Note: the PDK is modified. The flow below ran on IHP SG13G2 with a modified .lib file, in which the cells' delays, pin capacitances and power were randomly rescaled. The results are therefore not those of the original IHP SG13G2. The other PDK files (.lef, .gds, wire RC) are unchanged.

$ cat src/rtl/matrix_uart_printer_pkg.sv
// Shared constants and state encoding for the matrix-to-ASCII UART printer.
package matrix_uart_printer_pkg;

    localparam logic [7:0] ASC_0     = 8'd48;
    localparam logic [7:0] ASC_SPACE = 8'd32;
    localparam logic [7:0] ASC_CR    = 8'd13;
    localparam logic [7:0] ASC_LF    = 8'd10;
    localparam logic [7:0] ASC_MINUS = 8'd45;

    localparam logic [2:0] DIM_MIN = 3'd1;
    localparam logic [2:0] DIM_MAX = 3'd5;

    typedef enum logic [3:0] {
        ST_IDLE,
        ST_CHECK,
        ST_FETCH,
        ST_WAIT_RD,
        ST_CONVERT,
        ST_SEND_SIGN,
        ST_SEND_DIGIT,
        ST_SEND_SEP,
        ST_SEND_CR,
        ST_SEND_LF,
        ST_DONE
    } state_t;

    function automatic logic dim_ok(input logic [2:0] d);
        return (d >= DIM_MIN) && (d <= DIM_MAX);
    endfunction

endpackage

$ cat src/rtl/matrix_uart_printer_uart_tx.sv
// 8N1 serial transmitter; a new frame may be accepted on the final cycle of the
// previous stop bit so back-to-back bytes have no idle gap.
module uart_tx #(
    parameter int CLK_FREQ  = 100_000_000,
    parameter int BAUD_RATE = 115200
) (
    input  logic       clk,
    input  logic       rst,
    input  logic       tx_start,
    input  logic [7:0] tx_data,
    output logic       tx,
    output logic       tx_busy
);

    localparam int BIT_CYC = CLK_FREQ / BAUD_RATE;
    localparam int CNT_W   = (BIT_CYC > 1) ? $clog2(BIT_CYC) : 1;
    localparam logic [CNT_W-1:0] CNT_LAST = CNT_W'(BIT_CYC - 1);

    logic [CNT_W-1:0] cnt_reg;
    logic [3:0]       bit_reg;
    logic [8:0]       shift_reg;
    logic             busy_reg;
    logic             tx_reg;
    logic             frame_end;

    assign frame_end = busy_reg && (cnt_reg == CNT_LAST) && (bit_reg == 4'd9);
    assign tx_busy   = busy_reg && !frame_end;
    assign tx        = tx_reg;

    // bit_reg 0 is the start bit, 1..8 data bits, 9 the stop bit
    always_ff @(posedge clk or posedge rst) begin
        if (rst) begin
            cnt_reg   <= '0;
            bit_reg   <= 4'd0;
            shift_reg <= '0;
            busy_reg  <= 1'b0;
            tx_reg    <= 1'b1;
        end else if (tx_start && !tx_busy) begin
            cnt_reg   <= '0;
            bit_reg   <= 4'd0;
            shift_reg <= {1'b1, tx_data};
            busy_reg  <= 1'b1;
            tx_reg    <= 1'b0;
        end else if (busy_reg) begin
            if (cnt_reg == CNT_LAST) begin
                cnt_reg <= '0;
                if (bit_reg == 4'd9) begin
                    busy_reg <= 1'b0;
                end else begin
                    tx_reg    <= shift_reg[0];
                    shift_reg <= {1'b1, shift_reg[8:1]};
                    bit_reg   <= bit_reg + 4'd1;
                end
            end else begin
                cnt_reg <= cnt_reg + CNT_W'(1);
            end
        end
    end

endmodule

$ cat src/rtl/matrix_uart_printer.sv
// Reads an m x n signed matrix from storage and prints it as decimal ASCII rows
// (space separated, CR LF terminated) over an 8N1 UART.
module matrix_uart_printer
    import matrix_uart_printer_pkg::*;
#(
    parameter int CLK_FREQ   = 100_000_000,
    parameter int BAUD_RATE  = 115200,
    parameter int DATA_W     = 32,
    parameter int ADDR_W     = 8,
    parameter int MAX_DIGITS = 10
) (
    input  logic              clk,
    input  logic              rst,
    input  logic              start,
    input  logic [2:0]        dim_m,
    input  logic [2:0]        dim_n,
    input  logic [ADDR_W-1:0] base_addr,
    output logic [ADDR_W-1:0] rd_addr,
    output logic              rd_en,
    input  logic [DATA_W-1:0] rd_data,
    output logic              uart_tx,
    output logic              busy,
    output logic              done,
    output logic              err
);

    localparam int DIG_W = $clog2(MAX_DIGITS + 1);

    state_t            state_reg;
    logic [2:0]        m_reg, n_reg, row_reg, col_reg;
    logic [ADDR_W-1:0] base_reg, rd_addr_reg;
    logic              rd_en_reg, busy_reg, done_reg, err_reg, neg_reg;
    logic [DATA_W-1:0] mag_reg;
    logic [DIG_W-1:0]  ndig_reg, dig_idx_reg;
    logic [3:0]        digit_mem [MAX_DIGITS];

    logic [ADDR_W-1:0] addr_next;
    logic [DATA_W-1:0] mag_quot;
    logic [3:0]        mag_digit;
    logic              last_col, last_row;
    logic              tx_req, tx_start, tx_busy;
    logic [7:0]        tx_byte;

    assign addr_next = base_reg + ADDR_W'(row_reg) * ADDR_W'(n_reg) + ADDR_W'(col_reg);
    assign mag_quot  = mag_reg / DATA_W'(10);
    assign mag_digit = 4'(mag_reg % DATA_W'(10));
    assign last_col  = (col_reg == n_reg - 3'd1);
    assign last_row  = (row_reg == m_reg - 3'd1);

    always_comb begin
        tx_req  = 1'b0;
        tx_byte = ASC_0;
        case (state_reg)
            ST_SEND_SIGN:  begin tx_req = neg_reg;   tx_byte = ASC_MINUS; end
            ST_SEND_DIGIT: begin tx_req = 1'b1;      tx_byte = ASC_0 + {4'd0, digit_mem[dig_idx_reg]}; end
            ST_SEND_SEP:   begin tx_req = !last_col; tx_byte = ASC_SPACE; end
            ST_SEND_CR:    begin tx_req = 1'b1;      tx_byte = ASC_CR; end
            ST_SEND_LF:    begin tx_req = 1'b1;      tx_byte = ASC_LF; end
            default:       begin tx_req = 1'b0;      tx_byte = ASC_0; end
        endcase
    end

    assign tx_start = tx_req && !tx_busy;

    // Digits are produced least-significant first and replayed from the top index down
    always_ff @(posedge clk) begin
        if (state_reg == ST_CONVERT) begin
            digit_mem[ndig_reg] <= mag_digit;
        end
    end

    always_ff @(posedge clk or posedge rst) begin
        if (rst) begin
            state_reg   <= ST_IDLE;
            m_reg       <= 3'd0;
            n_reg       <= 3'd0;
            row_reg     <= 3'd0;
            col_reg     <= 3'd0;
            base_reg    <= '0;
            rd_addr_reg <= '0;
            rd_en_reg   <= 1'b0;
            busy_reg    <= 1'b0;
            done_reg    <= 1'b0;
            err_reg     <= 1'b0;
            neg_reg     <= 1'b0;
            mag_reg     <= '0;
            ndig_reg    <= '0;
            dig_idx_reg <= '0;
        end else begin
            done_reg <= 1'b0;
            case (state_reg)
                ST_IDLE: if (start) begin
                    m_reg     <= dim_m;
                    n_reg     <= dim_n;
                    base_reg  <= base_addr;
                    err_reg   <= 1'b0;
                    busy_reg  <= 1'b1;
                    row_reg   <= 3'd0;
                    col_reg   <= 3'd0;
                    state_reg <= ST_CHECK;
                end
                ST_CHECK: begin
                    if (dim_ok(m_reg) && dim_ok(n_reg)) begin
                        state_reg <= ST_FETCH;
                    end else begin
                        err_reg   <= 1'b1;
                        state_reg <= ST_DONE;
                    end
                end
                ST_FETCH: begin
                    rd_addr_reg <= addr_next;
                    rd_en_reg   <= 1'b1;
                    state_reg   <= ST_WAIT_RD;
                end
                // First cycle here has the strobe out; data arrives on the second
                ST_WAIT_RD: begin
                    if (rd_en_reg) begin
                        rd_en_reg <= 1'b0;
                    end else begin
                        neg_reg   <= rd_data[DATA_W-1];
                        mag_reg   <= rd_data[DATA_W-1] ? (~rd_data + DATA_W'(1)) : rd_data;
                        ndig_reg  <= '0;
                        state_reg <= ST_CONVERT;
                    end
                end
                ST_CONVERT: begin
                    mag_reg  <= mag_quot;
                    ndig_reg <= ndig_reg + DIG_W'(1);
                    if (mag_quot == '0) begin
                        dig_idx_reg <= ndig_reg;
                        state_reg   <= ST_SEND_SIGN;
                    end
                end
                ST_SEND_SIGN: if (!neg_reg || tx_start) state_reg <= ST_SEND_DIGIT;
                ST_SEND_DIGIT: if (tx_start) begin
                    if (dig_idx_reg == '0) state_reg <= ST_SEND_SEP;
                    else dig_idx_reg <= dig_idx_reg - DIG_W'(1);
                end
                ST_SEND_SEP: begin
                    if (last_col) begin
                        state_reg <= ST_SEND_CR;
                    end else if (tx_start) begin
                        col_reg   <= col_reg + 3'd1;
                        state_reg <= ST_FETCH;
                    end
                end
                ST_SEND_CR: if (tx_start) state_reg <= ST_SEND_LF;
                ST_SEND_LF: if (tx_start) begin
                    col_reg <= 3'd0;
                    if (last_row) begin
                        state_reg <= ST_DONE;
                    end else begin
                        row_reg   <= row_reg + 3'd1;
                        state_reg <= ST_FETCH;
                    end
                end
                // Hold completion until the final frame has left the line
                ST_DONE: if (!tx_busy) begin
                    done_reg  <= 1'b1;
                    busy_reg  <= 1'b0;
                    state_reg <= ST_IDLE;
                end
                default: state_reg <= ST_IDLE;
            endcase
        end
    end

    assign rd_addr = rd_addr_reg;
    assign rd_en   = rd_en_reg;
    assign busy    = busy_reg;
    assign done    = done_reg;
    assign err     = err_reg;

    uart_tx #(
        .CLK_FREQ  (CLK_FREQ),
        .BAUD_RATE (BAUD_RATE)
    ) u_tx (
        .clk      (clk),
        .rst      (rst),
        .tx_start (tx_start),
        .tx_data  (tx_byte),
        .tx       (uart_tx),
        .tx_busy  (tx_busy)
    );

endmodule

$ cat config.mk
export PLATFORM = ihp-sg13g2
export DESIGN_NAME = matrix_uart_printer
export DESIGN_NICKNAME = d
export VERILOG_FILES = /design/src/rtl/matrix_uart_printer_pkg.sv /design/src/rtl/matrix_uart_printer_uart_tx.sv /design/src/rtl/matrix_uart_printer.sv
export SDC_FILE = /design/constraint.sdc
export NUM_CORES = 1
export LEC_CHECK = 0
export BUFFER_PORTS_ARGS = -buffer_cell sg13g2_buf_2
export CAP_MARGIN = 0
export CORE_ASPECT_RATIO = 0.5
export CORE_MARGIN = 20
export CORE_UTILIZATION = 35
export DETAILED_ROUTE_END_ITERATION = 6
export LIB_FILES = /design/modified/sg13g2_stdcell_typ_1p20V_25C.lib
export PLACE_DENSITY = 0.61
export SYNTH_ARGS = -nofsm -noshare
export SYNTH_HDL_FRONTEND = slang
export SYNTH_SLANG_ARGS = --single-unit
$ cat constraint.sdc
create_clock -name clk -period 12.47 [get_ports clk]
set_clock_uncertainty 0.1 [all_clocks]
set_input_delay 2.494 -clock clk [delete_from_list [all_inputs] [get_ports clk]]
set_output_delay 2.494 -clock clk [all_outputs]
set_load 0.01 [all_outputs]
$ cat ihp-sg13g2_excerpts/config.mk
# Excerpt of ihp-sg13g2/config.mk
# A value set with ?= is a default, which the design's own settings replace.
export DONT_USE_CELLS += \
sg13g2_lgcp_1 \
sg13g2_sighold \
sg13g2_slgcp_1 \
sg13g2_dfrbp_2
export CORE_MARGIN ?= 17.5
export PLACE_DENSITY ?= 0.65
export MIN_ROUTING_LAYER    ?= Metal2
export MAX_ROUTING_LAYER    ?= Metal5
$ cat ihp-sg13g2_excerpts/tech.lef
# Excerpt of ihp-sg13g2/lef/sg13g2_tech.lef
LAYER Metal2
  TYPE ROUTING ;
  DIRECTION VERTICAL ;
  PITCH 0.48 ;
  WIDTH 0.20 ;
END Metal2
LAYER Metal3
  TYPE ROUTING ;
  DIRECTION HORIZONTAL ;
  PITCH 0.42 ;
  WIDTH 0.20 ;
END Metal3
LAYER Metal4
  TYPE ROUTING ;
  DIRECTION VERTICAL ;
  PITCH 0.48 ;
  WIDTH 0.20 ;
END Metal4
LAYER Metal5
  TYPE ROUTING ;
  DIRECTION HORIZONTAL ;
  PITCH 0.42 ;
  WIDTH 0.20 ;
END Metal5
# Excerpt of ihp-sg13g2/lef/sg13g2_stdcell.lef
SITE CoreSite
  CLASS CORE ;
  SIZE 0.48 BY 3.78 ;
END CoreSite
$ cat ihp-sg13g2_excerpts/setRC.tcl
# Excerpt of ihp-sg13g2/setRC.tcl
# Resistance in kohm and capacitance in pF, per um of wire. Final timing uses extracted values instead.
set_layer_rc -layer Metal2 -resistance 2.53519E-03 -capacitance 1.69121E-04
set_layer_rc -layer Metal3 -resistance 1.54329E-03 -capacitance 1.82832E-04
set_layer_rc -layer Metal4 -resistance 6.31424E-04 -capacitance 1.66454E-04
set_layer_rc -layer Metal5 -resistance 6.84051E-04 -capacitance 8.57431E-05
set_wire_rc -signal -resistance 2.07259E-03 -capacitance 1.73072E-04
set_wire_rc -clock -resistance 2.48603E-03 -capacitance 1.44812E-04
$ cat ihp-sg13g2_excerpts/modified/cells.lib
/* modified .lib: these are not the original PDK's values */
/* An excerpt, not the whole library; the values are the modified ones that the flow read. It holds,
   for a selection of cell families, the type with the most instances after synthesis of run 1. It
   also covers part of the worst setup path after layout of run 1. Delay tables are given for some
   arcs of that path, cut to the rows and columns near its slews and loads. Where several tables fit
   an arc's edges, the slowest sets its delay; tables that set no delay on this path are left out.
   The other tables are samples, cut to their first index points. Everything else is left out. */
/* /design/modified/sg13g2_stdcell_typ_1p20V_25C.lib (modified) */
library (sg13g2_stdcell_typ_1p20V_25C) {
  delay_model : table_lookup;
  capacitive_load_unit (1,pf);
  leakage_power_unit : "1pW";
  time_unit : "1ns";
  voltage_unit : "1V";
  nom_voltage : 1.2;
  power_lut_template (POWER_7x7ds1) {
    variable_1 : input_transition_time;
    variable_2 : total_output_net_capacitance;
  }
  lu_table_template (TIMING_DELAY_7x7ds1) {
    variable_1 : input_net_transition;
    variable_2 : total_output_net_capacitance;
  }
  power_lut_template (passive_POWER_7x1ds1) {
    variable_1 : input_transition_time;
  }
  cell (sg13g2_a21oi_1) {
    area : 9.072;
    cell_leakage_power : 148.82;
    pin (Y) {
      direction : "output";
      function : "!((A1*A2)+B1)";
    }
    pin (A1) {
      direction : "input";
      capacitance : 0.0022303;
      rise_capacitance : 0.00220958;
      fall_capacitance : 0.00225102;
    }
    pin (A2) {
      direction : "input";
      capacitance : 0.00225662;
      rise_capacitance : 0.00229091;
      fall_capacitance : 0.00222234;
    }
    pin (B1) {
      direction : "input";
      capacitance : 0.00212993;
      rise_capacitance : 0.00218211;
      fall_capacitance : 0.00207776;
    }
  }
  cell (sg13g2_a221oi_1) {
    area : 14.5152;
    pin (Y) {
      direction : "output";
      function : "!((A1*A2)+(B1*B2)+C1)";
      timing () {
        related_pin : "B2";
        timing_sense : negative_unate;
        timing_type : combinational;
        when : "(A1 * !A2 * B1 * !C1)";
        cell_fall (TIMING_DELAY_7x7ds1) {
          index_1 ("0.0186, 0.0966");
          index_2 ("0.001, 0.0234, 0.039");
          values ( \
            "0.0478912, 0.138775, 0.200593", \
            "0.0768065, 0.174835, 0.237136" \
          );
        }
      }
    }
    pin (A1) {
      direction : "input";
      capacitance : 0.00219525;
      rise_capacitance : 0.00217652;
      fall_capacitance : 0.00221397;
    }
    pin (A2) {
      direction : "input";
      capacitance : 0.00222183;
      rise_capacitance : 0.00225756;
      fall_capacitance : 0.0021861;
    }
    pin (B1) {
      direction : "input";
      capacitance : 0.00216415;
      rise_capacitance : 0.002158;
      fall_capacitance : 0.00217031;
    }
    pin (B2) {
      direction : "input";
      capacitance : 0.00223524;
      rise_capacitance : 0.00228308;
      fall_capacitance : 0.0021874;
    }
    pin (C1) {
      direction : "input";
      capacitance : 0.00211337;
      rise_capacitance : 0.00217069;
      fall_capacitance : 0.00205604;
    }
  }
  cell (sg13g2_and2_1) {
    area : 9.072;
    cell_leakage_power : 198.158;
    pin (X) {
      direction : "output";
      function : "(A*B)";
    }
    pin (A) {
      direction : "input";
      capacitance : 0.00279682;
      rise_capacitance : 0.00279881;
      fall_capacitance : 0.00279481;
    }
    pin (B) {
      direction : "input";
      capacitance : 0.00278973;
      rise_capacitance : 0.00284845;
      fall_capacitance : 0.00273101;
    }
  }
  cell (sg13g2_and4_1) {
    area : 14.5152;
    pin (X) {
      direction : "output";
      function : "(A*B*C*D)";
      timing () {
        related_pin : "B";
        timing_sense : positive_unate;
        timing_type : combinational;
        cell_fall (TIMING_DELAY_7x7ds1) {
          index_1 ("0.174, 0.3294, 0.6408");
          index_2 ("0.001, 0.0234");
          values ( \
            "0.0933309, 0.136216", \
            "0.118877, 0.164604", \
            "0.153006, 0.204116" \
          );
        }
      }
    }
    pin (A) {
      direction : "input";
      capacitance : 0.00260675;
      rise_capacitance : 0.00259204;
      fall_capacitance : 0.00262145;
    }
    pin (B) {
      direction : "input";
      capacitance : 0.00274537;
      rise_capacitance : 0.00278329;
      fall_capacitance : 0.00270744;
    }
    pin (C) {
      direction : "input";
      capacitance : 0.00274031;
      rise_capacitance : 0.00278847;
      fall_capacitance : 0.00269215;
    }
    pin (D) {
      direction : "input";
      capacitance : 0.00274907;
      rise_capacitance : 0.00280761;
      fall_capacitance : 0.00269051;
    }
  }
  cell (sg13g2_buf_1) {
    area : 7.2576;
    cell_leakage_power : 156.65;
    pin (X) {
      direction : "output";
      function : "A";
      timing () {
        related_pin : "A";
        timing_sense : positive_unate;
        timing_type : combinational;
        cell_fall (TIMING_DELAY_7x7ds1) {
          index_1 ("0.0186, 0.0966, 0.174, 0.3294, 0.6408");
          index_2 ("0.0234, 0.039, 0.0648");
          values ( \
            "0.0755237, 0.0999418, 0.140118", \
            "0.0994952, 0.123959, 0.164167", \
            "0.114425, 0.138965, 0.17928", \
            "0.136212, 0.160686, 0.201046", \
            "0.16609, 0.190589, 0.230853" \
          );
        }
      }
    }
    pin (A) {
      direction : "input";
      capacitance : 0.00228602;
      rise_capacitance : 0.00231566;
      fall_capacitance : 0.00225639;
    }
  }
  cell (sg13g2_dfrbpq_1) {
    area : 48.9888;
    cell_leakage_power : 627.935;
    pin (Q) {
      direction : "output";
      function : "IQ";
      timing () {
        related_pin : "CLK";
        timing_sense : non_unate;
        timing_type : rising_edge;
        cell_rise (TIMING_DELAY_7x7ds1) {
          index_1 ("0.0186, 0.0966, 0.174");
          index_2 ("0.001, 0.0234, 0.039, 0.0648");
          values ( \
            "0.134428, 0.190538, 0.22779, 0.289598", \
            "0.166739, 0.223344, 0.260695, 0.322196", \
            "0.188815, 0.245315, 0.282657, 0.344148" \
          );
        }
      }
    }
    pin (CLK) {
      direction : "input";
      capacitance : 0.00196647;
      rise_capacitance : 0.00210824;
      fall_capacitance : 0.00180108;
      internal_power () {
        rise_power (passive_POWER_7x1ds1) {
          index_1 ("0.0186, 0.0966");
          values ( \
            "0.0143608, 0.0138587" \
          );
        }
      }
    }
    pin (D) {
      direction : "input";
      capacitance : 0.00100793;
      rise_capacitance : 0.00100077;
      fall_capacitance : 0.0010151;
    }
    pin (RESET_B) {
      direction : "input";
      capacitance : 0.00361153;
      rise_capacitance : 0.00361858;
      fall_capacitance : 0.00360565;
    }
    ff (IQ,IQN) {
      clear : "RESET_B'";
      clocked_on : "CLK";
      next_state : "D";
    }
  }
  cell (sg13g2_inv_1) {
    area : 5.4432;
    cell_leakage_power : 85.0543;
    pin (Y) {
      direction : "output";
      function : "!(A)";
      timing () {
        related_pin : "A";
        timing_sense : negative_unate;
        timing_type : combinational;
        cell_rise (TIMING_DELAY_7x7ds1) {
          index_1 ("0.0186, 0.0966, 0.174");
          index_2 ("0.001, 0.0234, 0.039");
          values ( \
            "0.0141896, 0.0585789, 0.0884145", \
            "0.027485, 0.0878915, 0.118916", \
            "0.0341269, 0.111111, 0.145754" \
          );
        }
      }
    }
    pin (A) {
      direction : "input";
      capacitance : 0.00237998;
      rise_capacitance : 0.00242294;
      fall_capacitance : 0.00233704;
    }
  }
  cell (sg13g2_mux2_1) {
    area : 18.144;
    cell_leakage_power : 608.457;
    pin (X) {
      direction : "output";
      function : "(!S*A0)+(S*A1)";
      timing () {
        related_pin : "A0";
        timing_sense : positive_unate;
        timing_type : combinational;
        cell_rise (TIMING_DELAY_7x7ds1) {
          index_1 ("0.0186, 0.0966");
          index_2 ("0.001, 0.0234, 0.039");
          values ( \
            "0.100314, 0.189982, 0.246345", \
            "0.145406, 0.235497, 0.291982" \
          );
        }
      }
    }
    pin (A0) {
      direction : "input";
      capacitance : 0.00225225;
      rise_capacitance : 0.00228664;
      fall_capacitance : 0.00221784;
    }
    pin (A1) {
      direction : "input";
      capacitance : 0.00233653;
      rise_capacitance : 0.00237079;
      fall_capacitance : 0.00230228;
    }
    pin (S) {
      direction : "input";
      capacitance : 0.00409075;
      rise_capacitance : 0.00412824;
      fall_capacitance : 0.00405326;
    }
  }
  cell (sg13g2_nand2_1) {
    area : 7.2576;
    cell_leakage_power : 142.992;
    pin (Y) {
      direction : "output";
      function : "!(A*B)";
      internal_power () {
        related_pin : "B";
        rise_power (POWER_7x7ds1) {
          index_1 ("0.0186, 0.0966, 0.174");
          index_2 ("0.001, 0.0234");
          values ( \
            "0.00216751, 0.00233145", \
            "0.001998, 0.00218019", \
            "0.00212727, 0.00211166" \
          );
        }
      }
    }
    pin (A) {
      direction : "input";
      capacitance : 0.00303023;
      rise_capacitance : 0.00307402;
      fall_capacitance : 0.00298643;
    }
    pin (B) {
      direction : "input";
      capacitance : 0.00312703;
      rise_capacitance : 0.00325083;
      fall_capacitance : 0.00300321;
    }
  }
  cell (sg13g2_nand3_1) {
    area : 9.072;
    pin (Y) {
      direction : "output";
      function : "!(A*B*C)";
      timing () {
        related_pin : "B";
        timing_sense : negative_unate;
        timing_type : combinational;
        cell_fall (TIMING_DELAY_7x7ds1) {
          index_1 ("0.0186, 0.0966");
          index_2 ("0.0234, 0.039, 0.0648");
          values ( \
            "0.179211, 0.267562, 0.413639", \
            "0.211912, 0.300708, 0.446957" \
          );
        }
      }
    }
    pin (A) {
      direction : "input";
      capacitance : 0.00302376;
      rise_capacitance : 0.00306153;
      fall_capacitance : 0.00298599;
    }
    pin (B) {
      direction : "input";
      capacitance : 0.00315996;
      rise_capacitance : 0.00327066;
      fall_capacitance : 0.00304927;
    }
    pin (C) {
      direction : "input";
      capacitance : 0.00312813;
      rise_capacitance : 0.00325526;
      fall_capacitance : 0.00300099;
    }
  }
  cell (sg13g2_nor2_1) {
    area : 7.2576;
    cell_leakage_power : 156.725;
    pin (Y) {
      direction : "output";
      function : "!(A+B)";
    }
    pin (A) {
      direction : "input";
      capacitance : 0.00218929;
      rise_capacitance : 0.00216877;
      fall_capacitance : 0.00220981;
    }
    pin (B) {
      direction : "input";
      capacitance : 0.00210172;
      rise_capacitance : 0.00215479;
      fall_capacitance : 0.00204864;
    }
  }
  cell (sg13g2_nor2b_1) {
    area : 9.072;
    pin (Y) {
      direction : "output";
      function : "!(A+!B_N)";
      timing () {
        related_pin : "B_N";
        timing_sense : positive_unate;
        timing_type : combinational;
        cell_rise (TIMING_DELAY_7x7ds1) {
          index_1 ("0.0186, 0.0966, 0.174");
          index_2 ("0.0234, 0.039");
          values ( \
            "0.221487, 0.319363", \
            "0.258314, 0.356491", \
            "0.282011, 0.380153" \
          );
        }
      }
    }
    pin (A) {
      direction : "input";
      capacitance : 0.00210491;
      rise_capacitance : 0.00215811;
      fall_capacitance : 0.0020517;
    }
    pin (B_N) {
      direction : "input";
      capacitance : 0.00163147;
      rise_capacitance : 0.00165321;
      fall_capacitance : 0.00160973;
    }
  }
  cell (sg13g2_o21ai_1) {
    area : 9.072;
    cell_leakage_power : 245.682;
    pin (Y) {
      direction : "output";
      function : "!((A1+A2)*B1)";
      timing () {
        related_pin : "A2";
        timing_sense : negative_unate;
        timing_type : combinational;
        cell_rise (TIMING_DELAY_7x7ds1) {
          index_1 ("0.0966, 0.174");
          index_2 ("0.001, 0.0234, 0.039");
          values ( \
            "0.113388, 0.32507, 0.464034", \
            "0.140019, 0.369966, 0.509495" \
          );
        }
      }
      internal_power () {
        related_pin : "B1";
        rise_power (POWER_7x7ds1) {
          index_1 ("0.0186, 0.0966");
          index_2 ("0.001, 0.0234, 0.039");
          values ( \
            "0.00167436, 0.0021821, 0.00217457", \
            "0.00152273, 0.00194875, 0.00198728" \
          );
        }
      }
    }
    pin (A1) {
      direction : "input";
      capacitance : 0.00354013;
      rise_capacitance : 0.00363739;
      fall_capacitance : 0.00344287;
    }
    pin (A2) {
      direction : "input";
      capacitance : 0.00350763;
      rise_capacitance : 0.00370392;
      fall_capacitance : 0.00331134;
    }
    pin (B1) {
      direction : "input";
      capacitance : 0.00337011;
      rise_capacitance : 0.0034646;
      fall_capacitance : 0.00327562;
    }
  }
  cell (sg13g2_or3_1) {
    area : 12.7008;
    cell_leakage_power : 249.942;
    pin (X) {
      direction : "output";
      function : "(A+B+C)";
    }
    pin (A) {
      direction : "input";
      capacitance : 0.00197161;
      rise_capacitance : 0.00197966;
      fall_capacitance : 0.00196358;
    }
    pin (B) {
      direction : "input";
      capacitance : 0.001921;
      rise_capacitance : 0.00194893;
      fall_capacitance : 0.00189307;
    }
    pin (C) {
      direction : "input";
      capacitance : 0.00182634;
      rise_capacitance : 0.00189954;
      fall_capacitance : 0.00175315;
    }
  }
  cell (sg13g2_or4_1) {
    area : 14.5152;
    pin (X) {
      direction : "output";
      function : "(A+B+C+D)";
      timing () {
        related_pin : "C";
        timing_sense : positive_unate;
        timing_type : combinational;
        cell_rise (TIMING_DELAY_7x7ds1) {
          index_1 ("0.0186, 0.0966, 0.174");
          index_2 ("0.001, 0.0234");
          values ( \
            "0.0714309, 0.147181", \
            "0.116129, 0.192664", \
            "0.145717, 0.223693" \
          );
        }
      }
    }
    pin (A) {
      direction : "input";
      capacitance : 0.00196677;
      rise_capacitance : 0.00197678;
      fall_capacitance : 0.00195676;
    }
    pin (B) {
      direction : "input";
      capacitance : 0.00189783;
      rise_capacitance : 0.00192451;
      fall_capacitance : 0.00187117;
    }
    pin (C) {
      direction : "input";
      capacitance : 0.00187294;
      rise_capacitance : 0.00191168;
      fall_capacitance : 0.0018342;
    }
    pin (D) {
      direction : "input";
      capacitance : 0.00181054;
      rise_capacitance : 0.00188979;
      fall_capacitance : 0.00173129;
    }
  }
  cell (sg13g2_tiehi) {
    area : 7.2576;
    cell_leakage_power : 137.617;
    pin (L_HI) {
      direction : "output";
      function : "1";
    }
  }
  cell (sg13g2_xnor2_1) {
    area : 14.5152;
    cell_leakage_power : 461.598;
    pin (Y) {
      direction : "output";
      function : "!(A^B)";
      timing () {
        related_pin : "A";
        timing_sense : non_unate;
        timing_type : combinational;
        cell_rise (TIMING_DELAY_7x7ds1) {
          index_1 ("0.0186, 0.0966");
          index_2 ("0.001, 0.0234");
          values ( \
            "0.0495005, 0.169638", \
            "0.0745634, 0.198911" \
          );
        }
      }
    }
    pin (A) {
      direction : "input";
      capacitance : 0.00489096;
      rise_capacitance : 0.00491983;
      fall_capacitance : 0.00486208;
    }
    pin (B) {
      direction : "input";
      capacitance : 0.00442683;
      rise_capacitance : 0.00444536;
      fall_capacitance : 0.0044083;
    }
  }
}
(results with the modified .lib)
Word level (Yosys, flattened, before mapping). Memories as Yosys holds them, arrays and structs flattened. Index checks and enable logic that the tools add are counted. Widths: inputs -> output; s select.

$add $sub $neg: 12. $mul: 1. Div/mod/pow operators: 2. Magnitude comparators: 4. Equality and inequality tests: 30. Shift operators: 0. Muxes and demuxes: 63. Bitwise gates (word level): 2. Reduce and logical (&&, ||, !) cells: 36.

Operator list (number): $mux 4 (21); $mux 32 (2); $pmux 32 s2 (1); $pmux 4 s11 (1); $mux 9 (4); $pmux 7 s5 (1); $add 32x1->32 const B (1); $div 32x4->32 const B (1); $logic_not 32->1 (1); $mod 32x4->32 const B (1); $not 32->32 (1); $mux 10 (3); $ne 2x2->1 const B (13); $mux 3 (6); $eq 4x3->1 const B (4); $eq 4x4->1 const B (4); $mux 1 (16); $pmux 4 s2 (2); $reduce_bool 2->1 (8); $add 10x1->10 const B (1); $eq 10x10->1 const B (1); $reduce_and 10->1 (1); $pmux 3 s3 (1); $reduce_and 3->1 (3); other kinds (28) (52).

Register bits: 102. Bits in latches: 0. Memory bits (writable): 40. Memory bits (read-only): 0. Input bits: 49. Output and inout bits: 13. Word-level logic and storage cells: 171. Memories kept: 1.

Memories: digit_mem (depth 10, width 4, read ports 1, clocked after Yosys merged registers in 0, wr ports 1, RTL line matrix_uart_printer.sv:35) `logic [3:0] digit_mem [MAX_DIGITS];`.

Longest topological paths before layout. Gate-level depths: netlist of run 1.

Depth after elaboration: 10. Gate-level depth with buffers: 59.

Modules after synthesis. From an unflattened synthesis of run 1, not the netlist that was laid out.

Cells, all modules: 1965. Area, all modules: 25602.7 um2.

Modules (own cells, without submodules): matrix_uart_printer (instances 1, cells an instance 1827, area an instance 23302.1 um2, seq. area each 5731.7 um2); uart_tx (instances 1, cells an instance 138, area an instance 2300.6 um2, seq. area each 1224.7 um2).

Worst setup path before layout of run 1. No wires, ideal clock.

Kind: reg2reg. From: reg mag_reg[26]. To: mem digit_mem[1][1]. Arrival: 5.367 ns. Path slack: 6.885 ns. Stages on the path, launching flop included: 54. Clock period less this slack: 5.585 ns. Cells stage by stage: dfrbpq_1 > buf_8 > nor2b_2 > buf_8 > mux2_1 > and2_1 > or4_1 > buf_8 > nand3_1 > a21oi_1 > or4_1 > buf_2 > a221oi_1 > buf_4 > a221oi_1 > buf_2 > nand2_2 > buf_4 > [18 not listed] > mux2_2 > a22oi_1 > buf_4 > or2_1 > buf_4 > mux2_2 > or3_1 > buf_8 > or4_1 > nand4_1 > buf_2 > nand3_1 > o21ai_1 > buf_4 > nand2b_1 > a221oi_1 > buf_4 > o21ai_1.

Cells in the longest elaborated chain, start to end: 1.

RTL lines: start, declared (RTL line matrix_uart_printer.sv:33) `logic [DATA_W-1:0] mag_reg;`; start signal, assigned (RTL line matrix_uart_printer.sv:121) `mag_reg <= rd_data[DATA_W-1] ? (~rd_data + DATA_W'(1)) : rd_data;`; start signal, assigned (RTL line matrix_uart_printer.sv:127) `mag_reg <= mag_quot;`; $mod 32x4->32 (RTL line matrix_uart_printer.sv:46) `assign mag_digit = 4'(mag_reg % DATA_W'(10));`; end, declared (RTL line matrix_uart_printer.sv:35).

Every way passes these cells.

Final worst setup path of run 1.
From: reg mag_reg[29]. To: mem digit_mem[2][1].

Same word-level chain as after synthesis.

Cells and area after synthesis of run 1, for the excerpt's cell types.
Cells by type: o21ai_1 (number 194, total area 1760.0 um2); nand2_1 (number 182, total area 1320.9 um2); dfrbpq_1 (number 142, total area 6956.4 um2); buf_1 (number 134, total area 972.5 um2); nor2_1 (number 130, total area 943.5 um2); a21oi_1 (number 96, total area 870.9 um2); nand3_1 (number 74, total area 671.3 um2); a221oi_1 (number 61, total area 885.4 um2); mux2_1 (number 58, total area 1052.4 um2); inv_1 (number 54, total area 293.9 um2); xnor2_1 (number 46, total area 667.7 um2); and2_1 (number 42, total area 381.0 um2); nor2b_1 (number 34, total area 308.4 um2); and4_1 (number 20, total area 290.3 um2); or3_1 (number 14, total area 177.8 um2); or4_1 (number 8, total area 116.1 um2); tiehi (number 1, total area 7.3 um2); types not in the excerpt (25) (number 484, total area 5941.9 um2); total (number 1774, total area 23617.8 um2).

Slew, load and delay along the final worst setup path of run 1. Loads are pin plus wire capacitance. Wire resistance can move a delay away from a plain table lookup.

Kind: reg2reg. Launch clock arrival: 0.1893 ns.

Arcs: dfrbpq_1 (timing arc CLK to Q, edges rise to rise, input wire delay 0.0000 ns, input transition 0.0141 ns, fanout 8, load capacitance 0.0299 pF, arc delay 0.2040 ns); buf_1 (timing arc A to X, edges rise to rise, input wire delay 0.0005 ns, input transition 0.1092 ns, fanout 8, load capacitance 0.0318 pF, arc delay 0.1231 ns); nor2b_1 (timing arc B_N to Y, edges rise to rise, input wire delay 0.0005 ns, input transition 0.0949 ns, fanout 6, load capacitance 0.0242 pF, arc delay 0.2624 ns); nor2_1 (timing arc B to Y, edges rise to fall, input wire delay 0.0004 ns, input transition 0.2309 ns, fanout 2, load capacitance 0.0080 pF, arc delay 0.1039 ns); nor4_2 (timing arc A to Y, edges fall to rise, input wire delay 0.0000 ns, input transition 0.0757 ns, fanout 2, load capacitance 0.0072 pF, arc delay 0.1822 ns); or4_1 (timing arc C to X, edges rise to rise, input wire delay 0.0000 ns, input transition 0.1364 ns, fanout 4, load capacitance 0.0201 pF, arc delay 0.1972 ns); buf_1 (timing arc A to X, edges rise to rise, input wire delay 0.0003 ns, input transition 0.1043 ns, fanout 8, load capacitance 0.0321 pF, arc delay 0.1227 ns); buf_1 (timing arc A to X, edges rise to rise, input wire delay 0.0005 ns, input transition 0.0957 ns, fanout 7, load capacitance 0.0298 pF, arc delay 0.1165 ns); nor2_2 (timing arc A to Y, edges rise to fall, input wire delay 0.0003 ns, input transition 0.0892 ns, fanout 2, load capacitance 0.0081 pF, arc delay 0.0651 ns); o21ai_1 (timing arc A1 to Y, edges fall to rise, input wire delay 0.0000 ns, input transition 0.0414 ns, fanout 2, load capacitance 0.0071 pF, arc delay 0.1523 ns); nand4_1 (timing arc B to Y, edges rise to fall, input wire delay 0.0000 ns, input transition 0.1368 ns, fanout 7, load capacitance 0.0292 pF, arc delay 0.3256 ns); and4_1 (timing arc B to X, edges fall to fall, input wire delay 0.0004 ns, input transition 0.3266 ns, fanout 4, load capacitance 0.0128 pF, arc delay 0.1424 ns); [17 not listed]; nand3_1 (timing arc B to Y, edges rise to fall, input wire delay 0.0001 ns, input transition 0.0843 ns, fanout 7, load capacitance 0.0236 pF, arc delay 0.2080 ns); buf_1 (timing arc A to X, edges fall to fall, input wire delay 0.0003 ns, input transition 0.2107 ns, fanout 8, load capacitance 0.0335 pF, arc delay 0.1351 ns); buf_1 (timing arc A to X, edges fall to fall, input wire delay 0.0006 ns, input transition 0.0776 ns, fanout 8, load capacitance 0.0281 pF, arc delay 0.1008 ns); nor2_1 (timing arc A to Y, edges fall to rise, input wire delay 0.0002 ns, input transition 0.0651 ns, fanout 3, load capacitance 0.0144 pF, arc delay 0.1495 ns); a221oi_1 (timing arc B1 to Y, edges rise to fall, input wire delay 0.0001 ns, input transition 0.1508 ns, fanout 3, load capacitance 0.0118 pF, arc delay 0.1423 ns); nand3_1 (timing arc C to Y, edges fall to rise, input wire delay 0.0001 ns, input transition 0.1325 ns, fanout 3, load capacitance 0.0106 pF, arc delay 0.1016 ns); nand3_1 (timing arc C to Y, edges rise to fall, input wire delay 0.0001 ns, input transition 0.0755 ns, fanout 3, load capacitance 0.0117 pF, arc delay 0.1354 ns); o21ai_1 (timing arc A2 to Y, edges fall to rise, input wire delay 0.0001 ns, input transition 0.1154 ns, fanout 5, load capacitance 0.0187 pF, arc delay 0.2910 ns); nand2b_1 (timing arc A_N to Y, edges rise to rise, input wire delay 0.0001 ns, input transition 0.2869 ns, fanout 1, load capacitance 0.0050 pF, arc delay 0.1333 ns); a221oi_1 (timing arc B2 to Y, edges rise to fall, input wire delay 0.0000 ns, input transition 0.0396 ns, fanout 3, load capacitance 0.0136 pF, arc delay 0.1078 ns); buf_1 (timing arc A to X, edges fall to fall, input wire delay 0.0003 ns, input transition 0.1197 ns, fanout 8, load capacitance 0.0390 pF, arc delay 0.1280 ns); o21ai_1 (timing arc A1 to Y, edges fall to rise, input wire delay 0.0005 ns, input transition 0.0882 ns, fanout 1, load capacitance 0.0025 pF, arc delay 0.1331 ns).

Arrival: 7.7758 ns. Data required time: 12.4289 ns. Path slack: 4.6531 ns.

(results with the modified .lib)
==> results of run 1 <==
==> final timing paths <==
| path | slack (ns) | cells after the start | startpoint | end |
|---|---|---|---|---|
| hold reg to reg | 0.14 | 2 | u_tx.tx | u_tx.tx |
| setup reg to reg | 4.65 | 40 | mag_reg[29] | digit_mem[2][1] |
| hold / removal | 0.14 | 2 | u_tx.tx | u_tx.tx |
| setup / recovery | 4.65 | 40 | mag_reg[29] | digit_mem[2][1] |
| min in group asynchronous | 2.44 | 2 | rst | busy |
| max in group asynchronous | 9.25 | 6 | rst | n_reg[0] |
==> through the flow <==
stage,util,cells,worst slack (ns)
after global placement,0.354,1770,5.02
after global routing,0.389,1833,4.03
after CTS,0.389,1833,4.77
final,0.389,1833,4.65
after floorplan,-,1813,6.88
after detailed placement,0.354,1770,4.82
==> routing by layer <==
layer | vias to the layer above | share of wire | track usage
Metal1 | 6339 | - | -
Metal5 | - | 0.00051 | 0
Metal4 | 6 | 0.036 | 0.00115
Metal3 | 282 | 0.44 | 0.106
Metal2 | 5692 | 0.53 | 0.161
==> synthesized netlist by cell type, types with 8 or more instances <==
library cell       n
sg13g2_nand4_1    25
sg13g2_mux4_1     11
sg13g2_and2_1     42
sg13g2_buf_8      12
sg13g2_nand3_1    74
sg13g2_a21oi_2    11
sg13g2_a21o_1     27
sg13g2_a21oi_1    96
sg13g2_or2_1      13
sg13g2_nor2b_1    34
sg13g2_and4_1     20
sg13g2_dfrbpq_1  142
sg13g2_buf_1     134
sg13g2_nor3_2      8
sg13g2_xor2_1     26
sg13g2_nor2_1    130
sg13g2_xnor2_1    46
sg13g2_a221oi_1   61
sg13g2_or4_1       8
sg13g2_inv_1      54
sg13g2_nand3b_1   15
sg13g2_o21ai_1   194
sg13g2_mux2_1     58
sg13g2_nor4_2      8
sg13g2_nor2_2      8
sg13g2_a22oi_1    54
sg13g2_nand2_1   182
sg13g2_or3_1      14
sg13g2_buf_4      44
sg13g2_nand2b_1   49
sg13g2_buf_2      58
sg13g2_nor4_1     23
sg13g2_and3_1     17
sg13g2_nor3_1     54
==> cell type report <==
cell class                 count  area [sq um]
sequential                   142          6960
inverter                      61           348
multi-input combinational   1322         13900
clock buffer                  63          2320
fill                        4132         39800
timing repair buffer         205          1600
tie                           40           290
==> kinds of logic after synthesis <==
| logic type | count (synthesis) | synth area share |
|---|---|---|
| mux | 71 | 0.0640 |
| flops | 142 | 0.295 |
| buf+inv | 309 | 0.117 |
| xor+xnor | 72 | 0.0443 |
| compound gates | 444 | 0.196 |
| other cells | 1 | 0.000307 |
| simple gates | 735 | 0.284 |
==> worst min-delay path, stage by stage (launching register included) <==
cell             delay [ns]
sg13g2_dfrbpq_1        0.14
sg13g2_inv_1           0.03
sg13g2_a21oi_1         0.04
==> summary.md, run 1 <==
| Metric | Value |
|---|---|
| Result of the run | `complete, but fails checks` |
| Violations in the final reports | `fanout limit` |
| Count of buffer and inverter cells on the critical path | `6` |
| Library cell used as clock root buffer | `sg13g2_buf_16` |
| Count of synthesis-stage warnings from yosys | `1` |
| Remaining antenna violation count | `0` |
| Total half-perimeter wirelength after legalization and detailed placement | `36500 um` |
| Flip-flop count of the largest register, all copies and words added | `40` |
| Length of the first detailed-routing pass in iterations | `5` |
| Post-CTS setup buffer count | `0` |
| Worst Path Class, Setup | `reg2reg` |
| Worst hold margin | `0.136 ns` |
| Number of buffers created by CTS | `49` |
| Sum of Metal4 wire segment lengths after detailed routing | `1710 um` |
| Library cell occupying the most area in the post-synthesis netlist | `sg13g2_dfrbpq_1` |
| Pin count of the biggest net entering global routing | `17` |
| #FFs+latches synth | `142` |
| Core area | `65200 sq um` |
| Mapped Cells | `1774` |
| Vias post-DR | `12300` |
| Shortest period the worst path allows | `7.82 ns` |
| Kind of cell adding the most delay to the critical path | `simple AND/OR/NAND/NOR gates` |
| Number of top-level design ports | `62` |
| Hold WC Path Type | `reg2reg` |
| Total number of nets in the final design | `1870` |
| Total count of max-transition violations in the final report | `0` |
| Leading cell types in the layout, fill and taps excluded | `sg13g2_o21ai_1 (194), sg13g2_nand2_1 (182), sg13g2_buf_1 (158)` |
| Maximum cell stage delay along the critical path | `0.41 ns` |
| DR WL/cell | `25.8 um` |
| WP data arrival | `7.78 ns` |
| Total number of H-tree levels | `5` |
| Die span in y | `224 um` |
| Combined global-route utilization of all metal layers | `0.0658` |
| Area of the die | `91100 sq um` |
| Synth unique cells | `42` |
| Register area share after synthesis | `0.295` |
| Initial antenna violation count | `0` |
| Setup repair after global routing missed its margin | `no` |
| Number of clock sinks | `142` |
| Detailed-route wire length | `47300 um` |
| DRC Markers | `0` |
| Least-Margin Pin Slew | `0.882 ns` |
| Share of the synthesized area in the top cell type | `0.295` |
| Number of resized instances in the post-cts repair step | `0` |
| Metal3 wire length | `20700 um` |
| Layout Cell Area excl Fill | `25400 sq um` |
| Achievable Freq | `128 MHz` |
| Area of the mapped netlist | `23600 sq um` |
| Clock latency reported for the late side of the worst-skew pair | `0.19 ns` |
| Number of I/O port buffers | `61` |
| Mean instance size in the synthesized netlist | `13.3 sq um` |
| Quantity of hold-fixing buffers added after cts | `0` |
| Ys flop type | `sg13g2_dfrbpq_1` |
| Library cell appearing most often on the critical path | `sg13g2_buf_1` |
| Initial core utilization | `0.362` |
| Max-cap viol count | `0` |
| CP required | `12.43 ns` |
| Area after detailed placement | `23100 sq um` |
| Startpoint class of the critical path | `register` |
| Global-route wire length before repair | `75300 um` |
| DIE WIDTH | `407 um` |
| Total number of placement rows | `47` |
| DR iter-0 viols | `754` |
| Number of max-fanout violations in the final report | `1` |
| Vias per std cell | `6.72` |
| Post-route fraction of the period consumed by the critical path | `0.627` |
| Via count of the first global-routing pass | `12300` |
| Clock transition at the registers of the reported paths | `0.01 ns` |
| Total overflow reported by the global router | `0` |
| Fin. Hold Viols | `0` |
| Number of buffers on the longest clock path | `3` |
| Leading cell types by total area after synthesis | `sg13g2_dfrbpq_1 (29%), sg13g2_o21ai_1 (7.5%), sg13g2_nand2_1 (5.6%)` |
| Setup violators final | `0` |
| Worst-path maximum fanout | `8` |
| Number of inserted diodes | `0` |
| Critical path endpoint category | `register` |
| Final-layout setup total negative slack | `0 ns` |
| Most common cell after layout, fill and taps aside | `sg13g2_o21ai_1` |
| CTS tree | `done` |
| Ratio of cells with drive above 1 in the final layout | `0.0906` |
| Final weighted congestion of routability-driven global placement | `0.465` |
| Post-route Metal2 wirelength | `24900 um` |
| Tapcell Cnt | `0` |
| Cell with the largest stage delay on the worst path | `sg13g2_mux4_1` |
| Area added between synthesis and finish | `7.56%` |
| Relative slew margins | `0.648` |
Power of run 1 is not shown: default switching activity piles up to over one toggle a cycle in this logic, so the estimate is an artifact.
==> run 2, diff against run 1 <==
- ABC_AREA: default -> 1
- PLACE_DENSITY: 0.61 -> 0.64
- clock period: 12.47 -> 6.4 ns (I/O delays scaled with it)
(results with the modified .lib)
==> run 2 against run 1 <==
Effect of this change: the flow finishes with violations (fanout limit, setup timing); global-route usage barely moved; critical path depth rose by 72; routed wire length fell by 23%; sequential share of layout area rose by 2.2 points; sequential cell count did not move; final cell count rose by 0.65%; critical path type unchanged.
==> summary.md, run 2 <==
| Metric | Value |
|---|---|
| DRC Markers | `0 (unchanged)` |
| Mapped Cells | `1339 (-25%)` |
| Area of the die | `69900 sq um (-23%)` |
| WP data arrival | `8.75 ns (+0.97 ns)` |
| Leading cell types in the layout, fill and taps excluded | `sg13g2_buf_1 (369), sg13g2_inv_1 (172), sg13g2_nand2_1 (152)` |
| Pin count of the biggest net entering global routing | `17 (unchanged)` |
| Number of top-level design ports | `62 (unchanged)` |
| Relative slew margins | `0.707 (+0.0582)` |
| Ys flop type | `sg13g2_dfrbpq_1` |
| Worst Path Class, Setup | `reg2reg` |
| Number of I/O port buffers | `61 (unchanged)` |
| Flip-flop count of the largest register, all copies and words added | `40 (unchanged)` |
| DIE WIDTH | `355 um (-13%)` |
| DR iter-0 viols | `401 (-47%)` |
| Clock transition at the registers of the reported paths | `0.01 ns (about the same)` |
| Maximum cell stage delay along the critical path | `0.17 ns (-0.24 ns)` |
| Combined global-route utilization of all metal layers | `0.0655 (-0.000371)` |
| Core area | `47500 sq um (-27%)` |
| Number of max-fanout violations in the final report | `1 (unchanged)` |
| Number of inserted diodes | `0 (unchanged)` |
| Area added between synthesis and finish | `36.0%` |
| Number of buffers on the longest clock path | `3 (unchanged)` |
| Register area share after synthesis | `0.402 (+0.107)` |
| Cell depth of the worst hold path | `1 (-1)` |
| #FFs+latches synth | `142 (unchanged)` |
| DR WL/cell | `19.8 um (-23%)` |
| Number of fill cells | `2824 (-32%)` |
| Detailed-route wire length | `36600 um (-23%)` |
| Initial antenna violation count | `0 (unchanged)` |
| Total number of H-tree levels | `5 (unchanged)` |
| CTS tree | `done` |
| Library cell used as clock root buffer | `sg13g2_buf_16` |
| Startpoint of the most critical hold path | `u_tx.shift_reg[0]` |
| Share of the synthesized area in the top cell type | `0.402 (+0.107)` |
| Achievable Freq | `114 MHz (-11%)` |
| Fin. Hold Viols | `0 (unchanged)` |
| Endpoint of the lowest-slack register-to-register path | `state_reg[3]` |
| Cell with the largest stage delay on the worst path | `sg13g2_dfrbpq_2` |
| Number of clock sinks | `142 (unchanged)` |
| Remaining antenna violation count | `0 (unchanged)` |
| Post-route fraction of the period consumed by the critical path | `1.37 (+0.742)` |
| Length of the first detailed-routing pass in iterations | `5 (unchanged)` |
| Count of synthesis-stage warnings from yosys | `1 (unchanged)` |
| Setup violators final | `46 (+46)` |
| Ratio of cells with drive above 1 in the final layout | `0.166 (+0.0753)` |
| Area of the mapped netlist | `17300 sq um (-27%)` |
| Total count of max-transition violations in the final report | `0 (unchanged)` |
| Least-Margin Pin Slew | `0.736 ns (-0.146 ns)` |
| Vias per std cell | `5.44 (-19%)` |
| Worst R2R Start | `mag_reg[31]` |
| Final Non-Filler Cells | `1845 (+0.65%)` |
| Leading cell types by total area after synthesis | `sg13g2_dfrbpq_1 (40%), sg13g2_nand2_1 (8.5%), sg13g2_a21oi_1 (7.1%)` |
| Total number of placement rows | `40 (-15%)` |
| Vias post-DR | `10000 (-19%)` |
| Critical path endpoint category | `register` |
| CP required | `6.39 ns (-6.04 ns)` |
| Total overflow reported by the global router | `0 (unchanged)` |
| Global-route wire length before repair | `56700 um (-25%)` |
| Placed Instances | `1633 (-7.7%)` |
| Violations in the final reports | `fanout limit, setup timing` |
| Total number of nets in the final design | `1882 (+0.64%)` |
| Hold WC Path Type | `reg2reg` |
| Synth unique cells | `32 (-24%)` |
| Initial core utilization | `0.365 (+0.00269)` |
| Via count of the first global-routing pass | `9922 (-19%)` |
| Worst-case hold path end point | `u_tx.tx` |
| Register-to-Register Setup Slack | `-2.36 ns (-7.02 ns)` |
| Most common cell after layout, fill and taps aside | `sg13g2_buf_1` |
| Tapcell Cnt | `0 (unchanged)` |
| Count of buffer and inverter cells on the critical path | `26 (+20)` |
| Mean instance size in the synthesized netlist | `12.9 sq um (-2.9%)` |
| Worst Setup Slack, final | `-2.36 ns (-7.02 ns)` |
| Clock latency reported for the late side of the worst-skew pair | `0.20 ns (about the same)` |
| Result of the run | `complete, but fails checks` |
| Max-cap viol count | `0 (unchanged)` |
| Worst-path maximum fanout | `6 (-2)` |
| Setup repair after global routing missed its margin | `yes` |
| Library cell occupying the most area in the post-synthesis netlist | `sg13g2_dfrbpq_1` |
| Die span in y | `197 um (-12%)` |
| Kind of cell adding the most delay to the critical path | `simple AND/OR/NAND/NOR gates` |
| Most frequent cells after synthesis | `sg13g2_nand2_1 (202), sg13g2_inv_1 (175), sg13g2_nor2_1 (154), sg13g2_dfrbpq_1 (142), sg13g2_a21oi_1 (136)` |
| Total half-perimeter wirelength after legalization and detailed placement | `25600 um (-30%)` |
| Startpoint class of the critical path | `register` |
| Final weighted congestion of routability-driven global placement | `0.486 (+4.4%)` |
| Cells on worst reg2reg path | `112 (+180%)` |
| Number of buffers created by CTS | `49 (unchanged)` |
| Most numerous cell in the Yosys netlist | `sg13g2_nand2_1` |
| Shortest period the worst path allows | `8.76 ns (+0.945 ns)` |
run 2: final cells by class:
type,count,area [sq um],area share
clock buffer,63,2320,0.0987
inverter,177,973,0.0413
multi-input combinational,964,9370,0.398
sequential,142,6960,0.296
tie,40,290,0.0123
timing repair buffer,459,3620,0.154
run 2: worst max-delay path by stage:
stage	startpoint	endpoint	cells past startpoint
floorplan	mag_reg[31]	dig_idx_reg[0]	93
global placement	mag_reg[31]	dig_idx_reg[0]	103
detailed placement	mag_reg[31]	dig_idx_reg[2]	113
CTS	mag_reg[31]	digit_mem[2][1]	113
global route	mag_reg[31]	state_reg[3]	123
finish	mag_reg[31]	state_reg[3]	112
run 2: repair_timing:
item                       CTS  global route
hold buffers                 0             0
hold endpoints to repair     0             0
setup endpoints to repair   45            48
resized for setup           22            95
pin swaps                   46           107
setup buffers               88            73
run 2: through the flow:
step	instance area [sq um]	setup TNS [ns]	hold WS (ns)	util	setup slack, ns
floorplan	17600	-58.22	0.114	-	-1.49
global placement	19600	-66.94	0.122	0.413	-1.66
detailed placement	19600	-77.97	0.129	0.413	-1.93
CTS	22700	-70.71	0.131	0.478	-1.73
global route	23500	-132.64	0.139	0.496	-3.16
finish	23500	-98.15	0.130	0.496	-2.36
run 2: cells by family (layout without fill, tap and decap cells):
group | count (synthesis) | count (layout) | share of synthesized area
and+or+nand+nor | 619 | 619 | 0.297
AOI/OAI and AO/OA | 260 | 260 | 0.148
buffers and inverters | 232 | 699 | 0.0794
DFF | 142 | 142 | 0.402
xor gates and xnor gates | 73 | 73 | 0.0612
muxes | 12 | 12 | 0.0126
other | 1 | 40 | 0.000419
run 2: worst reg2reg max path: cells and delay by family, from the launching register on:
family | cells | stage delay (ns)
AND/OR/NAND/NOR | 65 | 4.83
XOR/XNOR | 8 | 0.90
AO/OA/AOI/OAI | 13 | 1.02
flip-flops | 1 | 0.17
buffers and inverters | 26 | 1.61
run 2: layer usage:
metal	global-route usage	routed length, um
Metal3	0.111	15600
Metal4	0.00201	1350
Metal5	0	0
Metal2	0.154	19600
Power of run 2 is left out for the same reason.
==> run 3, diff against run 2 <==
- ABC_AREA: 1 -> default
- CORE_ASPECT_RATIO: 0.5 -> default
- PLACE_DENSITY: 0.64 -> 0.63
(results with the modified .lib)
==> run 3 against run 2 <==
Effect of this change: the flow finishes with violations (fanout limit); via count is 29% higher; global-route usage is 0.39 points higher; worst setup slack better by 2.6 ns; core utilization is 11 points lower; sequential share of layout area is 2.4 points lower; first-iteration DRC count is 93% higher; highest routed layer is now Metal5.
==> summary.md, run 3 (synthesis results as in run 1) <==
| Metric | Value |
|---|---|
| Final-layout setup total negative slack | `0 ns (+98.15 ns)` |
| Library cell appearing most often on the critical path | `sg13g2_buf_1` |
| Area added between synthesis and finish | `8.43%` |
| Remaining antenna violation count | `0 (unchanged)` |
| Global-route wire length before repair | `77200 um (+36%)` |
| Tapcell Cnt | `0 (unchanged)` |
| DR WL/cell | `25.1 um (+27%)` |
| Die span in y | `300 um (+52%)` |
| Number of top-level design ports | `62 (unchanged)` |
| Detailed-route wire length | `48600 um (+33%)` |
| Ratio of cells with drive above 1 in the final layout | `0.115 (-0.0507)` |
| Achievable Freq | `163 MHz (+43%)` |
| Hold WC Path Type | `reg2reg` |
| Violations in the final reports | `fanout limit` |
| Least-Margin Pin Slew | `0.529 ns (-0.207 ns)` |
| Initial core utilization | `0.355 (-0.0102)` |
| Via count of the first global-routing pass | `12500 (+26%)` |
| Post-layout utilization of the core | `0.384 (-0.112)` |
| Startpoint class of the critical path | `register` |
| Cell with the largest stage delay on the worst path | `sg13g2_or3_2` |
| Max-cap viol count | `0 (unchanged)` |
| Pin count of the biggest net entering global routing | `17 (unchanged)` |
| Clock latency reported for the late side of the worst-skew pair | `0.25 ns (+0.05 ns)` |
| CP required | `6.41 ns (+0.02 ns)` |
| Total half-perimeter wirelength after legalization and detailed placement | `37300 um (+46%)` |
| Number of buffers created by CTS | `49 (unchanged)` |
| Worst-path maximum fanout | `8 (+2)` |
| DR top layer | `Metal5` |
| Vias per std cell | `6.69 (+23%)` |
| Core area | `66600 sq um (+40%)` |
| Final weighted congestion of routability-driven global placement | `0.503 (+3.6%)` |
| Post-route Metal2 wirelength | `25500 um (+30%)` |
| Combined global-route utilization of all metal layers | `0.0694 (+0.00392)` |
| Result of the run | `complete, but fails checks` |
| Total number of placement rows | `68 (+70%)` |
| Total number of nets in the final design | `1974 (+4.9%)` |
| Clock transition at the registers of the reported paths | `0.02 ns (about the same)` |
| Relative slew margins | `0.789 (+0.0825)` |
| Number of clock sinks | `142 (unchanged)` |
| Kind of cell adding the most delay to the critical path | `compound AO/OA/AOI/OAI gates` |
| Initial antenna violation count | `0 (unchanged)` |
| Number of inserted diodes | `0 (unchanged)` |
| Metal3 wire length | `20900 um (+34%)` |
| DRC Markers | `0 (unchanged)` |
| CTS tree | `done` |
| Critical path endpoint category | `register` |
| Maximum cell stage delay along the critical path | `0.27 ns (+0.10 ns)` |
| Leading cell types in the layout, fill and taps excluded | `sg13g2_buf_1 (226), sg13g2_o21ai_1 (194), sg13g2_nand2_1 (182)` |
| Most common cell after layout, fill and taps aside | `sg13g2_buf_1` |
| Fin. Hold Viols | `0 (unchanged)` |
| Number of I/O port buffers | `61 (unchanged)` |
| Library cell used as clock root buffer | `sg13g2_buf_8` |
| Total number of H-tree levels | `5 (unchanged)` |
| Number of max-fanout violations in the final report | `1 (unchanged)` |
| DR iter-0 viols | `773 (+93%)` |
| Flip-flop count of the largest register, all copies and words added | `40 (unchanged)` |
| Sum of Metal4 wire segment lengths after detailed routing | `2150 um (+60%)` |
| Shortest period the worst path allows | `6.12 ns (-2.64 ns)` |
| Post-route fraction of the period consumed by the critical path | `0.957 (-0.412)` |
| Vias post-DR | `13000 (+29%)` |
| Number of buffers on the longest clock path | `3 (unchanged)` |
| Count of buffer and inverter cells on the critical path | `13 (-50%)` |
| Worst Path Class, Setup | `reg2reg` |
| WP data arrival | `6.13 ns (-2.62 ns)` |
| Setup violators final | `0 (-100%)` |
| Length of the first detailed-routing pass in iterations | `5 (unchanged)` |
| Total count of max-transition violations in the final report | `0 (unchanged)` |
| Total overflow reported by the global router | `0 (unchanged)` |
| DIE WIDTH | `300 um (-15%)` |
| Area of the die | `89900 sq um (+28%)` |
run 3: metal layers:
layer   vias to the layer above  global-route usage
Metal3                      424               0.106
Metal4                        6            0.000814
Metal1                     6547                   -
Metal2                     5974               0.178
Metal5                        -                   0
run 3: repair_timing:
| item | in CTS | in global routing |
|---|---|---|
| endpoints found under the setup margin | 11 | 37 |
| setup buffers | 1 | 59 |
| hold buffers | 0 | 0 |
| pin swaps | 1 | 51 |
| cloned | 0 | 0 |
| gates resized for setup | 0 | 34 |
run 3: final timing paths:
kind,endpoint,slack (ns),depth (start not counted),startpoint
worst max register to register,digit_mem[2][2],0.28,47,mag_reg[28]
worst max-delay path,digit_mem[2][2],0.28,47,mag_reg[28]
worst min-delay path,busy,0.14,2,busy
max in group asynchronous,ndig_reg[0],4.10,9,rst
min in group asynchronous,n_reg[1],1.23,3,rst
worst min register to register,busy,0.14,2,busy
run 3: tightest hold or removal path, cell delays in order (launching register included):
cell and delay, ns:
sg13g2_dfrbpq_1 0.14, sg13g2_inv_1 0.02, sg13g2_a21oi_1 0.04
run 3: cell type report:
type                            instances  area [sq um]
Timing Repair Buffer                  309          2430
Sequential cell                       142          6960
Multi-Input combinational cell       1322         14000
Inverter                               61           348
Clock buffer                           63          1610
Tie cell                               40           290
Fill cell                            4271         41000
run 3: per-stage QoR:
step	instance area, sq um	worst slack (ns)	cells	hold WS [ns]
after floorplan	23900	0.815	1813	0.131
after global placement	23400	0.0657	1814	0.134
after detailed placement	23400	-0.0207	1814	0.134
after CTS	25000	0.00921	1878	0.138
after global routing	25600	-0.172	1937	0.153
final	25600	0.276	1937	0.137
Power of run 3 is left out for the same reason.
